**config.mk**
```make
export PLATFORM = ihp-sg13g2
export DESIGN_NAME = tmds_enc_mc_flat
export DESIGN_NICKNAME = d
export VERILOG_FILES = /design/src/rtl/tmds_enc_mc_if.sv /design/src/rtl/tmds_enc_mc.sv /design/src/flat_wrapper.sv
export SDC_FILE = /design/constraint.sdc
export NUM_CORES = 1
export LEC_CHECK = 0
export BUFFER_PORTS_ARGS = -buffer_cell sg13g2_buf_2
export CAP_MARGIN = 30
export CELL_PAD_IN_SITES_DETAIL_PLACEMENT = 0
export CELL_PAD_IN_SITES_GLOBAL_PLACEMENT = 1
export CORE_MARGIN = 24
export CORE_UTILIZATION = 52
export CTS_CLUSTER_DIAMETER = 40
export DETAILED_ROUTE_END_ITERATION = 10
export GPL_ROUTABILITY_DRIVEN = 0
export GPL_TIMING_DRIVEN = 0
export MAX_ROUTING_LAYER = Metal4
export PLACE_DENSITY_LB_ADDON = 0.1
export SLEW_MARGIN = 10
export SYNTH_ARGS = -nofsm -noshare
export SYNTH_HDL_FRONTEND = slang
export SYNTH_SLANG_ARGS = --single-unit
```
**constraint.sdc**
```tcl
create_clock -name clk_i -period 5.6 [get_ports clk_i]
set_input_delay 0 -clock clk_i [delete_from_list [all_inputs] [get_ports clk_i]]
set_output_delay 0 -clock clk_i [all_outputs]
set_load 0.01 [all_outputs]
```
**src/rtl/tmds_enc_mc_if.sv**
```systemverilog
// Pixel-side and serialiser-side bus of the multi-channel TMDS encoder.
// Optional TERC4 data-island inputs are present when TMDS_ENC_TERC4_EN is defined.
//
// Flow control: there is no ready signal. The encoder samples px_data_i,
// px_data_valid_i and ctrl_i (and the aux inputs) on every clock. It presents
// one symbol per lane on every clock, exactly two clocks later.
interface tmds_enc_mc_if #(
    parameter int CHANNELS = 3
);
    logic [CHANNELS*8-1:0]  px_data_i;
    logic                   px_data_valid_i;
    logic [CHANNELS*2-1:0]  ctrl_i;
    logic [CHANNELS*10-1:0] tmds_data_o;
    logic                   tmds_data_valid_o;
`ifdef TMDS_ENC_TERC4_EN
    logic [CHANNELS*4-1:0]  aux_data_i;
    logic                   aux_valid_i;

    modport master (
        output px_data_i, px_data_valid_i, ctrl_i, aux_data_i, aux_valid_i,
        input  tmds_data_o, tmds_data_valid_o
    );
    modport slave (
        input  px_data_i, px_data_valid_i, ctrl_i, aux_data_i, aux_valid_i,
        output tmds_data_o, tmds_data_valid_o
    );
`else
    modport master (
        output px_data_i, px_data_valid_i, ctrl_i,
        input  tmds_data_o, tmds_data_valid_o
    );
    modport slave (
        input  px_data_i, px_data_valid_i, ctrl_i,
        output tmds_data_o, tmds_data_valid_o
    );
`endif
endinterface

```
**src/rtl/tmds_enc_mc.sv**
```systemverilog
// Multi-channel DVI/HDMI TMDS 8b/10b encoder.
// The encoder has a two-stage pipeline:
//   - Stage 1 does transition minimisation (q_m).
//   - Stage 2 does DC balancing with a per-lane running disparity count, or
//     selects a control code during blanking.
// Optional feature macro: TMDS_ENC_TERC4_EN. It adds HDMI TERC4 data-island
// symbols, which are emitted when DE is low and aux_valid_i is high.
module tmds_enc_mc #(
    parameter int CHANNELS = 3
) (
    input  logic             clk_i,
    input  logic             rst_i,
    tmds_enc_mc_if.slave     bus
);
    localparam logic [9:0] CTRL_00 = 10'b1101010100;

    function automatic logic [3:0] popcount8(input logic [7:0] v);
        logic [3:0] s;
        s = '0;
        for (int i = 0; i < 8; i++) s = s + 4'(v[i]);
        return s;
    endfunction

    // q_m[8] records which operation was used: 1 means XOR, 0 means XNOR.
    function automatic logic [8:0] minimise(input logic [7:0] d);
        logic [3:0] n1d;
        logic       use_xnor;
        logic [8:0] q;
        n1d      = popcount8(d);
        use_xnor = (n1d > 4'd4) || ((n1d == 4'd4) && !d[0]);
        q        = '0;
        q[0]     = d[0];
        for (int i = 1; i < 8; i++)
            q[i] = use_xnor ? ~(q[i-1] ^ d[i]) : (q[i-1] ^ d[i]);
        q[8] = ~use_xnor;
        return q;
    endfunction

    // Returns {next_cnt[4:0], symbol[9:0]}.
    // The disparity arithmetic is done at 6 bits and then truncated.
    function automatic logic [14:0] balance(input logic [8:0] qm, input logic [4:0] cnt);
        logic [3:0]        n1;
        logic signed [5:0] c6;
        logic signed [5:0] diff;
        logic signed [5:0] two_qm8;
        logic signed [5:0] two_nqm8;
        logic signed [5:0] nxt;
        logic [9:0]        sym;
        n1       = popcount8(qm[7:0]);
        c6       = {cnt[4], cnt};
        diff     = $signed({1'b0, n1, 1'b0}) - 6'sd8;     // N1 - N0
        two_qm8  = $signed({4'b0, qm[8], 1'b0});
        two_nqm8 = $signed({4'b0, ~qm[8], 1'b0});
        if ((cnt == 5'd0) || (n1 == 4'd4)) begin
            sym = {~qm[8], qm[8], (qm[8] ? qm[7:0] : ~qm[7:0])};
            nxt = qm[8] ? (c6 + diff) : (c6 - diff);
        end else if ((!cnt[4] && (n1 > 4'd4)) || (cnt[4] && (n1 < 4'd4))) begin
            sym = {1'b1, qm[8], ~qm[7:0]};
            nxt = c6 + two_qm8 - diff;
        end else begin
            sym = {1'b0, qm[8], qm[7:0]};
            nxt = c6 - two_nqm8 + diff;
        end
        return {5'(nxt), sym};
    endfunction

    function automatic logic [9:0] ctrl_code(input logic [1:0] c);
        logic [9:0] s;
        case (c)
            2'b00:   s = 10'b1101010100;
            2'b01:   s = 10'b0010101011;
            2'b10:   s = 10'b0101010100;
            default: s = 10'b1010101011;
        endcase
        return s;
    endfunction

`ifdef TMDS_ENC_TERC4_EN
    function automatic logic [9:0] terc4_code(input logic [3:0] d);
        logic [9:0] s;
        case (d)
            4'h0: s = 10'b1010011100;  4'h1: s = 10'b1001100011;
            4'h2: s = 10'b1011100100;  4'h3: s = 10'b1011100010;
            4'h4: s = 10'b0101110001;  4'h5: s = 10'b0100011110;
            4'h6: s = 10'b0110001110;  4'h7: s = 10'b0100111100;
            4'h8: s = 10'b1011001100;  4'h9: s = 10'b0100111001;
            4'hA: s = 10'b0110011100;  4'hB: s = 10'b1011000110;
            4'hC: s = 10'b1010001110;  4'hD: s = 10'b1001110001;
            4'hE: s = 10'b0101100011;  default: s = 10'b1011000011;
        endcase
        return s;
    endfunction

    logic                         aux_valid_q;
    logic [CHANNELS-1:0][3:0]     aux_q;
`endif

    logic [CHANNELS-1:0][7:0]     px;
    logic [CHANNELS-1:0][8:0]     qm_d, qm_q;
    logic                         de_q;
    logic [CHANNELS-1:0][1:0]     ctrl_q;
    logic [CHANNELS-1:0][9:0]     sym_d, sym_q;
    logic [CHANNELS-1:0][4:0]     cnt_d, cnt_q;
    logic                         valid_q;

    assign px = bus.px_data_i;

    // Stage 1 combinational logic: transition-minimise every lane.
    always_comb begin
        for (int n = 0; n < CHANNELS; n++) qm_d[n] = minimise(px[n]);
    end

    // Stage 1 registers: q_m, together with DE and the control/aux inputs.
    always_ff @(posedge clk_i or negedge rst_i) begin
        if (!rst_i) begin
            qm_q        <= '0;
            de_q        <= 1'b0;
            ctrl_q      <= '0;
`ifdef TMDS_ENC_TERC4_EN
            aux_valid_q <= 1'b0;
            aux_q       <= '0;
`endif
        end else begin
            qm_q        <= qm_d;
            de_q        <= bus.px_data_valid_i;
            ctrl_q      <= bus.ctrl_i;
`ifdef TMDS_ENC_TERC4_EN
            aux_valid_q <= bus.aux_valid_i;
            aux_q       <= bus.aux_data_i;
`endif
        end
    end

    // Stage 2 combinational logic, in priority order:
    //   - video DC balancing, when DE is high;
    //   - otherwise a TERC4 or control symbol.
    // The disparity count is cleared outside active video.
    always_comb begin
        for (int n = 0; n < CHANNELS; n++) begin
            sym_d[n] = ctrl_code(ctrl_q[n]);
            cnt_d[n] = '0;
            if (de_q) begin
                {cnt_d[n], sym_d[n]} = balance(qm_q[n], cnt_q[n]);
            end
`ifdef TMDS_ENC_TERC4_EN
            else if (aux_valid_q) begin
                sym_d[n] = terc4_code(aux_q[n]);
            end
`endif
        end
    end

    // Stage 2 registers: output symbols, disparity counters and delayed DE.
    always_ff @(posedge clk_i or negedge rst_i) begin
        if (!rst_i) begin
            sym_q   <= {CHANNELS{CTRL_00}};
            cnt_q   <= '0;
            valid_q <= 1'b0;
        end else begin
            sym_q   <= sym_d;
            cnt_q   <= cnt_d;
            valid_q <= de_q;
        end
    end

    assign bus.tmds_data_o       = sym_q;
    assign bus.tmds_data_valid_o = valid_q;
endmodule

```
**src/flat_wrapper.sv**
```systemverilog
// flat-port wrapper written by rule: the top's interface ports become plain ports
module tmds_enc_mc_flat 
#(
    parameter int CHANNELS = 3
)
  (clk_i, rst_i, bus_px_data_i, bus_px_data_valid_i, bus_ctrl_i, bus_tmds_data_o, bus_tmds_data_valid_o);
  tmds_enc_mc_if #(.CHANNELS(CHANNELS)) bus_i ();
  input  logic clk_i;
  input  logic rst_i;
  input wire logic [$bits(bus_i.px_data_i)-1:0] bus_px_data_i;
  input wire logic [$bits(bus_i.px_data_valid_i)-1:0] bus_px_data_valid_i;
  input wire logic [$bits(bus_i.ctrl_i)-1:0] bus_ctrl_i;
  output wire logic [$bits(bus_i.tmds_data_o)-1:0] bus_tmds_data_o;
  output wire logic [$bits(bus_i.tmds_data_valid_o)-1:0] bus_tmds_data_valid_o;
  assign bus_i.px_data_i = bus_px_data_i;
  assign bus_i.px_data_valid_i = bus_px_data_valid_i;
  assign bus_i.ctrl_i = bus_ctrl_i;
  assign bus_tmds_data_o = bus_i.tmds_data_o;
  assign bus_tmds_data_valid_o = bus_i.tmds_data_valid_o;
  tmds_enc_mc #(.CHANNELS(CHANNELS)) u_core (.clk_i(clk_i), .rst_i(rst_i), .bus(bus_i));
endmodule
```
==> results of run 1 <==
==> routing by layer <==
metal	routed length (µm)	share of wire [%]	vias to the layer above
Metal2	12600	53	3001
Metal3	10100	42	199
Metal4	1100	4.6	0
Metal1	-	-	3373
Metal5	0	0	-
==> worst max-delay path by stage <==
| stage | cells after the start | end | from | slack, ns |
|---|---|---|---|---|
| CTS | 18 | u_core.bus.tmds_data_o[6] | u_core.qm_q[4] | 2.93 |
| detailed placement | 18 | u_core.bus.tmds_data_o[1] | u_core.qm_q[4] | 2.96 |
| finish | 18 | u_core.bus.tmds_data_o[1] | u_core.qm_q[4] | 2.91 |
| global placement | 13 | u_core.cnt_q[7] | u_core.qm_q[11] | 3.39 |
| global route | 18 | u_core.bus.tmds_data_o[6] | u_core.qm_q[4] | 2.74 |
| floorplan | 13 | u_core.cnt_q[12] | u_core.qm_q[18] | 3.58 |
==> state kept, by name, summed over array words and instances (netlist names) <==
signal / flops
u_core.de_q: 1
u_core.bus.tmds_data_valid_o: 1
u_core.bus.tmds_data_o: 30
u_core.ctrl_q: 6
u_core.qm_q: 27
u_core.cnt_q: 12
==> through the flow <==
| step | instances | setup WS (ns) | instance area [µm²] | util (%) | hold WS [ns] |
|---|---|---|---|---|---|
| 2_1_floorplan | 904 | 3.58 | 12200 | - | 0.0322 |
| 3_3_place_gp | 956 | 3.39 | 12700 | 56.1 | 0.0926 |
| 3_5_place_dp | 1003 | 2.96 | 13000 | 57.6 | 0.0920 |
| 4_1_cts | 1043 | 2.93 | 14100 | 62.5 | 0.0124 |
| 5_1_grt | 1043 | 2.74 | 14100 | 62.5 | 0.0382 |
| 6_report | 1043 | 2.91 | 14100 | 62.5 | 0.0292 |
==> placed cells by master, fill, tap and decap left out, types with 2 or more instances in the layout <==
master         Yosys  final
a21o_1            28     28
a21oi_1           70     70
a221oi_1          21     21
a22oi_1           19     19
and2_1            16     16
and3_1             9      9
buf_1             46     93
buf_16             1     17
buf_2             21     73
buf_4              9      9
buf_8              9     10
dfrbpq_1          77     77
dlygate4sd3_1      0     20
inv_1             61     64
mux2_1            16     16
nand2_1           68     68
nand2b_1          16     16
nand3_1           30     30
nand3b_1           9      9
nand4_1           12     12
nor2_1            76     76
nor2b_1            7      7
nor3_1            18     18
nor4_1             9      9
o21ai_1           99     99
or2_1             12     12
or2_2              2      2
or3_1              6      6
or4_1              2      2
xnor2_1          104    104
xor2_1            26     26
==> final cells by class <==
class	count	area share (%)
Buffer	86	6.47
Clock buffer	17	5.31
Clock inverter	3	0.116
Inverter	61	2.35
Multi-Input combinational cell	680	50.9
Sequential cell	77	26.7
Timing Repair Buffer	119	8.08
==> worst register-to-register path: stages (launching register included) <==
cell,delay (ns)
dfrbpq_1,0.18
buf_8,0.07
buf_1,0.16
xnor2_1,0.26
a21oi_1,0.13
a221oi_1,0.16
o21ai_1,0.12
nand3b_1,0.11
buf_2,0.11
mux2_1,0.13
buf_4,0.08
buf_1,0.14
a21oi_1,0.17
nand2_1,0.11
o21ai_1,0.08
buf_4,0.14
buf_1,0.18
xnor2_1,0.11
o21ai_1,0.10
==> what timing repair did <==
item                                   4_1_cts  5_1_grt
hold buffers                                20        0
endpoints found under the hold margin       20        0
resized for setup                            0        0
==> cell families after synthesis <==
kind of cell	share of synthesized area, %
buf+inv	10.2
flops	30.9
xor+xnor	15.5
compound gates	19.8
mux	2.54
simple gates	21.1
==> results.tsv, run 1 <==
stage	metric	value	unit
setup_path	slowest stage cell, crit path	xnor2_1	
sta	actual slew at the worst max-slew pin	0.393	ns
logic_synthesis	Seq cells post-synth	77	
setup_path	worst-path fanout max	8	
routing	Routed WL	23700	µm
logic_synthesis	synth warn	1	
clock_network	clock latency on the worst-skew pair	0.31	ns
logic_synthesis	Netlist cell types	35	
setup_path	reg2reg end	u_core.bus.tmds_data_o[1]	
layout	Nets	1075	
sta	RSZ-0062 raised after global routing	false	
logic_synthesis	Net Count, Synth	937	
setup_path	CP endpoint kind	flop	
outcome	failing checks	max-fanout violations	
clock_network	Clock Sink Count	77	
setup_path	CP Launch Type	flop	
setup_path	Reg2Reg Depth	18	
layout	multi-input combinational cell area	7180	µm²
sta	pins over their fanout limit	1	
hold_path	Hold WC Path Type	primary input to async pin	
logic_synthesis	most common cell in the synthesized netlist	xnor2_1	
sta	final setup TNS	0	ns
placed_design	I/O Buffers	52	
floorplan	die area	40500	µm²
floorplan	TAP cells	0	
placed_design	Detailed Place HPWL	18800	µm
logic_synthesis	Post-synth top cells	xnor2_1, o21ai_1, dfrbpq_1	
setup_path	Crit Path Category	flop to flop	
clock_network	# Post-CTS Setup Buffers	0	
routing	Residual DRC	0	
clock_network	CTS tree	built	
outcome	outcome	finished, violations left	
routing	Iter 0 DRT Violations	531	
sta	Final Critical Period	2.69	ns
logic_synthesis	leading post-synthesis cells by cell area	dfrbpq_1, xnor2_1, o21ai_1, a21oi_1, nor2_1	
layout	register area	3770	µm²
global_route	GR Util Metal4	0.155	%
sta	max_slew headroom	84.3	%
logic_synthesis	mapped cell area	12200	µm²
global_route	antenna violations before repair	0	
logic_synthesis	Synth top area share	30.9	%
setup_path	Worst EP required	5.77	ns
global_route	GR Layer Usage Metal2	21.0	%
run	Max-Cap Viols	0	
logic_synthesis	Seq/Total Area, Yosys	30.9	%
floorplan	Die Height	201	µm
floorplan	core area	22600	µm²
setup_path	register-to-register setup slack	2.91	ns
global_route	Metal3 Track Usage GR	12.1	%
setup_path	r2r startpoint	u_core.qm_q[4]	
routing	post-route ant nets	0	
global_route	pin count of the biggest net entering global routing	17	
sta	Slew Viols, Final	0	
floorplan	Die X	201	µm
floorplan	row count	39	
clock_network	Inserted Clock Buffers	17	
layout	P&R area growth vs syn	15.6	%
sta	Max Clock Skew	0.0162	ns
sta	period utilization	48.0	%
logic_synthesis	area leader, netlist	dfrbpq_1	
setup_path	Worst path max stage delay	0.26	ns
setup_path	Crit path max-delay family	buffers and inverters	
setup_path	arrival time worst endpoint	2.86	ns
global_route	total gr overflow	0	
routing	DR vias/cell	6.30	
routing	routed wire length per instance	22.8	µm
layout	diode count	0	
sta	# setup viols final	0	
routing	vias post-DR	6573	
sta	Final Hold Vio Count	0	
floorplan	Ports	64	
global_route	vias in the first global route	6387	
clock_network	Worst-path clk slew	0.03	ns
clock_network	Clk Tree Root Cell	buf_8	
setup_path	CP Cell Sequence	buf_8 > buf_1 > xnor2_1 > a21oi_1 > a221oi_1 > o21ai_1 > nand3b_1 > buf_2 > mux2_1 > buf_4 > buf_1 > a21oi_1 > nand2_1 > o21ai_1 > buf_4 > buf_1 > xnor2_1 > o21ai_1	
floorplan	Initial Util	54.0	%
layout	share of cells above drive strength 1	11.0	%
routing	TritonRoute pass-1 iters	4	
global_route	GRT busiest layer	Metal2	
global_route	Total GRT Usage	11.2	%
logic_synthesis	Mapped Cells	904	
setup_path	crit path buf inv count	7	
clock_network	H-tree depth	4	
global_route	first-pass GRT wire length	38600	µm
layout	# fillers	1181	
clock_network	CTS max path bufs	2	
logic_synthesis	Synth Flop Type	dfrbpq_1	
sta	f_max	0.372	GHz
logic_synthesis	syn avg cell area	13.5	µm²
Power of run 1 is left out: the tool's default activity adds up to more than one toggle a clock period on the data nets, which glitch-free logic cannot reach.
==> inputs of run 2 (changes only) <==
--- a/config.mk
+++ b/config.mk
@@ -10,7 +10,7 @@
 export CELL_PAD_IN_SITES_DETAIL_PLACEMENT = 0
 export CELL_PAD_IN_SITES_GLOBAL_PLACEMENT = 1
 export CORE_MARGIN = 24
-export CORE_UTILIZATION = 52
+export CORE_UTILIZATION = 43
 export CTS_CLUSTER_DIAMETER = 40
 export DETAILED_ROUTE_END_ITERATION = 10
 export GPL_ROUTABILITY_DRIVEN = 0
==> constraint.sdc (replaced) <==
create_clock -name clk_i -period 2.3 [get_ports clk_i]
set_input_delay 0 -clock clk_i [delete_from_list [all_inputs] [get_ports clk_i]]
set_output_delay 0 -clock clk_i [all_outputs]
set_load 0.01 [all_outputs]
==> run 2 against run 1 <==
Net effect: the flow still finishes with violations (max-fanout violations); routed wire length increased by 5.3%; first-iteration DRC count fell by 28%; sequential share of layout area is 1.2 points lower; critical path depth decreased by 1; global-route usage down 1.5 points; cell area increased by 4.7%; maximum frequency rose by 22%; worst hold slack got worse by 0.016 ns; non-clock buffer count rose by 52; sequential cell count unchanged; die area grew 16%; clock-buffer cell count unchanged; critical endpoint is now u_core.bus.tmds_data_o[3].
==> results.tsv, run 2 (same netlist as run 1, synthesis figures left out) <==
stage	metric	value	unit
sta	pins over their fanout limit	1	
setup_path	r2r startpoint	u_core.qm_q[6]	
global_route	antenna violations before repair	0	
layout	diode count	0	
setup_path	Reg2Reg Depth	17	
hold_path	worst hold start	bus_px_data_i[19]	
global_route	first-pass GRT wire length	39600	µm
placed_design	dpl cells	1002	
sta	f_max	0.455	GHz
global_route	Total GRT Usage	9.70	%
sta	period utilization	95.5	%
clock_network	Clk Tree Root Cell	buf_8	
setup_path	reg2reg end	u_core.bus.tmds_data_o[3]	
global_route	vias in the first global route	6543	
floorplan	die area	46800	µm²
sta	Final Critical Period	2.20	ns
layout	max reg flops	30	
setup_path	Worst EP required	2.47	ns
sta	WHS	0.0129	ns
sta	actual slew at the worst max-slew pin	0.307	ns
routing	DR vias/cell	5.96	
routing	Iter 0 DRT Violations	384	
floorplan	core area	27300	µm²
floorplan	TAP cells	0	
layout	P&R area growth vs syn	21.0	%
hold_path	Hold WC Path Type	primary input to flop	
sta	Max Clock Skew	0.00574	ns
outcome	failing checks	max-fanout violations	
layout	Non-Filler Instances	1095	
hold_path	hold endpoint	u_core.qm_q[21]	
floorplan	Ports	64	
routing	TritonRoute pass-1 iters	4	
global_route	pin count of the biggest net entering global routing	17	
routing	routed wire length per instance	22.8	µm
setup_path	arrival time worst endpoint	2.37	ns
floorplan	Initial Util	44.7	%
floorplan	Die Height	216	µm
placed_design	Detailed Place HPWL	19300	µm
clock_network	CTS max path bufs	2	
layout	commonest non-fill, non-tap cell in the layout	buf_1	
clock_network	Worst-path clk slew	0.03	ns
floorplan	Die X	216	µm
floorplan	row count	43	
sta	max_slew headroom	87.7	%
sta	# setup viols final	0	
setup_path	Crit Path Category	flop to flop	
layout	commonest cells after routing, fill and taps aside	buf_1, xnor2_1, o21ai_1	
routing	post-route ant nets	0	
setup_path	worst-path fanout max	8	
clock_network	clock latency on the worst-skew pair	0.30	ns
routing	Routed WL	25000	µm
routing	vias post-DR	6522	
sta	Slew Viols, Final	0	
clock_network	CTS tree	built	
layout	Nets	1127	
sta	Final Hold Vio Count	0	
layout	share of cells above drive strength 1	15.3	%
setup_path	CP endpoint kind	flop	
placed_design	I/O Buffers	52	
global_route	total gr overflow	0	
setup_path	register-to-register setup slack	0.10	ns
routing	Residual DRC	0	
outcome	outcome	finished, violations left	
run	Max-Cap Viols	0	
clock_network	Clock Sink Count	77	
clock_network	Inserted Clock Buffers	17	
clock_network	H-tree depth	4	
hold_path	Worst Hold Depth	3	
setup_path	CP Launch Type	flop	
## run 2: cell types whose count changed in the layout (fill, tap and decap cells not counted), sizes merged
cell         delta
buf            +53
dlygate4sd3     -1
## run 2: repair_timing
action,4_1_cts,5_1_grt
pin swaps,15,44
gates resized for setup,21,45
hold buffers,19,0
endpoints found under the setup margin,34,34
endpoints found under the hold margin,18,0
setup buffers,26,34
## run 2: stage by stage
| step | setup TNS, ns | area [µm²] | utilization [%] | setup WS, ns |
|---|---|---|---|---|
| 6_report | 0 | 14800 | 54.1 | 0.102 |
| 5_1_grt | -0.0665 | 14800 | 54.1 | -0.0247 |
| 4_1_cts | 0 | 14300 | 52.5 | 0.00106 |
| 3_5_place_dp | -8.18 | 13000 | 47.6 | -0.465 |
| 3_3_place_gp | 0 | 12700 | 46.4 | 0.0499 |
| 2_1_floorplan | 0 | 12200 | - | 0.276 |
## run 2: critical path, cell delays in order, from the launching register on
cell and delay (ns):
dfrbpq_1 0.17, buf_2 0.08, buf_8 0.08, xnor2_1 0.09
xnor2_1 0.16, mux2_1 0.22, a21oi_2 0.09, nand3b_1 0.09
buf_2 0.11, mux2_1 0.14, buf_4 0.09, buf_4 0.11
a21oi_2 0.09, o21ai_1 0.12, buf_4 0.13, buf_8 0.08
xor2_1 0.12, o21ai_1 0.07
## run 2: layout make-up
class	count	area (µm²)
Buffer	82	882
Clock buffer	17	749
Clock inverter	3	16.3
Fill cell	1627	12500
Inverter	61	332
Multi-Input combinational cell	680	7290
Sequential cell	77	3780
Timing Repair Buffer	175	1710
## run 2: metal layers
layer / vias up / routed length [µm] / track usage (%)
Metal1: 3490 / - / -
Metal2: 2912 / 13400 / 17.2
Metal3: 120 / 11000 / 11.4
Metal4: 0 / 573 / 0
Metal5: - / 0 / -
## run 2: worst max-delay path by stage
stage / depth (start not counted) / from / endpoint
after floorplan: 13 / u_core.qm_q[18] / u_core.cnt_q[12]
after global placement: 13 / u_core.qm_q[11] / u_core.cnt_q[7]
after detailed placement: 18 / u_core.qm_q[4] / u_core.bus.tmds_data_o[2]
after CTS: 18 / u_core.qm_q[4] / u_core.bus.tmds_data_o[2]
after global routing: 17 / u_core.qm_q[6] / u_core.bus.tmds_data_o[3]
final: 17 / u_core.qm_q[6] / u_core.bus.tmds_data_o[3]
Power of run 2 is left out for the same reason.
==> inputs of run 3 (changes only) <==
--- a/config.mk
+++ b/config.mk
@@ -10,13 +10,14 @@
 export CELL_PAD_IN_SITES_DETAIL_PLACEMENT = 0
 export CELL_PAD_IN_SITES_GLOBAL_PLACEMENT = 1
 export CORE_MARGIN = 24
-export CORE_UTILIZATION = 43
+export CORE_UTILIZATION = 52
 export CTS_CLUSTER_DIAMETER = 40
 export DETAILED_ROUTE_END_ITERATION = 10
 export GPL_ROUTABILITY_DRIVEN = 0
 export GPL_TIMING_DRIVEN = 0
 export MAX_ROUTING_LAYER = Metal4
 export PLACE_DENSITY_LB_ADDON = 0.1
+export SETUP_SLACK_MARGIN = 0.5
 export SLEW_MARGIN = 10
 export SYNTH_ARGS = -nofsm -noshare
 export SYNTH_HDL_FRONTEND = slang
==> constraint.sdc (replaced) <==
create_clock -name clk_i -period 2.8 [get_ports clk_i]
set_input_delay 0 -clock clk_i [delete_from_list [all_inputs] [get_ports clk_i]]
set_output_delay 0 -clock clk_i [all_outputs]
set_load 0.01 [all_outputs]
==> run 3 against run 2 <==
Net effect: the run still ends with max-fanout violations unresolved; via count rose by 4.3%; worst setup slack improved by 0.47 ns; maximum frequency is 1.4% lower; critical endpoint is now u_core.cnt_q[12].
==> results.tsv, run 3 (same netlist as run 1, synthesis figures left out) <==
stage	metric	value	unit
clock_network	Worst-path clk slew	0.03	ns
run	Max-Cap Viols	0	
routing	post-route ant nets	0	
layout	diode count	0	
sta	# setup viols final	0	
setup_path	cell mode on critical path	buf_4	
sta	period utilization	79.6	%
layout	max reg flops	30	
placed_design	Detailed Place HPWL	18800	µm
placed_design	DP Area	13000	µm²
floorplan	Ports	64	
sta	final setup TNS	0	ns
sta	Slew Viols, Final	0	
layout	commonest cells after routing, fill and taps aside	buf_1, xnor2_1, o21ai_1	
floorplan	Die Height	201	µm
setup_path	reg2reg end	u_core.cnt_q[12]	
sta	Final Critical Period	2.23	ns
hold_path	Hold WC Path Type	primary input to async pin	
layout	commonest non-fill, non-tap cell in the layout	buf_1	
global_route	antenna violations before repair	0	
sta	pins over their fanout limit	1	
clock_network	CTS max path bufs	2	
clock_network	H-tree depth	4	
layout	P&R area growth vs syn	20.9	%
setup_path	CP endpoint kind	flop	
floorplan	die area	40500	µm²
floorplan	core area	22600	µm²
routing	routed wire length per instance	22.7	µm
global_route	Total GRT Usage	11.3	%
global_route	first-pass GRT wire length	39100	µm
routing	Residual DRC	0	
setup_path	Worst Setup SP	u_core.qm_q[22]	
setup_path	slowest stage cell, crit path	or3_2	
clock_network	clock latency on the worst-skew pair	0.31	ns
sta	f_max	0.448	GHz
floorplan	row count	39	
setup_path	Crit path max-delay family	buffers and inverters	
clock_network	Clk Tree Root Cell	buf_8	
setup_path	Reg2Reg Depth	18	
routing	Routed WL	24900	µm
setup_path	Worst path max stage delay	0.19	ns
setup_path	Crit Path Category	flop to flop	
sta	actual slew at the worst max-slew pin	0.388	ns
sta	Final Hold Vio Count	0	
global_route	pin count of the biggest net entering global routing	17	
floorplan	TAP cells	0	
setup_path	register-to-register setup slack	0.57	ns
global_route	total gr overflow	0	
floorplan	Initial Util	54.0	%
global_route	vias in the first global route	6431	
setup_path	arrival time worst endpoint	2.38	ns
setup_path	worst-path fanout max	8	
layout	Final Core Density	65.3	%
setup_path	r2r startpoint	u_core.qm_q[22]	
setup_path	Worst EP required	2.95	ns
sta	RSZ-0062 raised after global routing	true	
layout	# fillers	1150	
outcome	failing checks	max-fanout violations	
clock_network	Inserted Clock Buffers	17	
routing	DR vias/cell	6.20	
clock_network	Clock Sink Count	77	
setup_path	CP Cell Sequence	buf_4 > buf_4 > buf_4 > o21ai_1 > buf_1 > a21oi_2 > nor4_2 > a22oi_1 > buf_2 > and3_1 > or3_2 > mux2_1 > buf_8 > xnor2_1 > buf_1 > nand4_1 > nand3_1 > a221oi_1	
routing	vias post-DR	6802	
sta	max_slew headroom	84.5	%
setup_path	CP Launch Type	flop	
layout	Nets	1129	
routing	Iter 0 DRT Violations	492	
sta	Max Clock Skew	0.0175	ns
layout	share of cells above drive strength 1	14.2	%
layout	design area	14700	µm²
routing	TritonRoute pass-1 iters	4	
outcome	outcome	finished, violations left	
floorplan	Die X	201	µm
placed_design	I/O Buffers	52	
sta	WHS	0.0328	ns
clock_network	CTS tree	built	
setup_path	crit path buf inv count	7	
[run 3: per-layer routing]
layer	vias up	share of wire, %	wire length (µm)	global-route usage [%]
Metal5	-	0	0	-
Metal4	0	5.1	1260	0.155
Metal3	243	41	10200	12.2
Metal2	3074	54	13400	21.3
Metal1	3485	-	-	-
[run 3: per-stage QoR]
step           std cells  setup slack, ns
2_1_floorplan        904            0.776
3_3_place_gp         956            0.585
3_5_place_dp        1003            0.159
4_1_cts             1060            0.502
5_1_grt             1097            0.441
6_report            1097            0.570
[run 3: area by class of cell]
class / count / area [µm²] / area share, %
buffer: 86 / 931 / 6.31
clock inverter: 3 / 16.3 / 0.111
timing repair buffer: 173 / 1690 / 11.4
clock buffer: 17 / 749 / 5.08
multi-input combinational: 680 / 7250 / 49.2
sequential: 77 / 3780 / 25.6
inverter: 61 / 332 / 2.25
[run 3: worst max path at each step]
stage	endpoint	slack [ns]	cells past startpoint
detailed placement	u_core.bus.tmds_data_o[1]	0.16	18
CTS	u_core.bus.tmds_data_o[1]	0.50	18
floorplan	u_core.cnt_q[12]	0.78	13
global route	u_core.cnt_q[12]	0.44	18
finish	u_core.cnt_q[12]	0.57	18
global placement	u_core.cnt_q[7]	0.59	13
[run 3: what timing repair did]
action                     CTS  global route
resized for setup           14            40
pin swaps                   11            32
setup endpoints to repair   32            34
hold endpoints to repair    20             0
hold buffers                20             0
setup buffers               17            37
Power of run 3 is left out for the same reason.
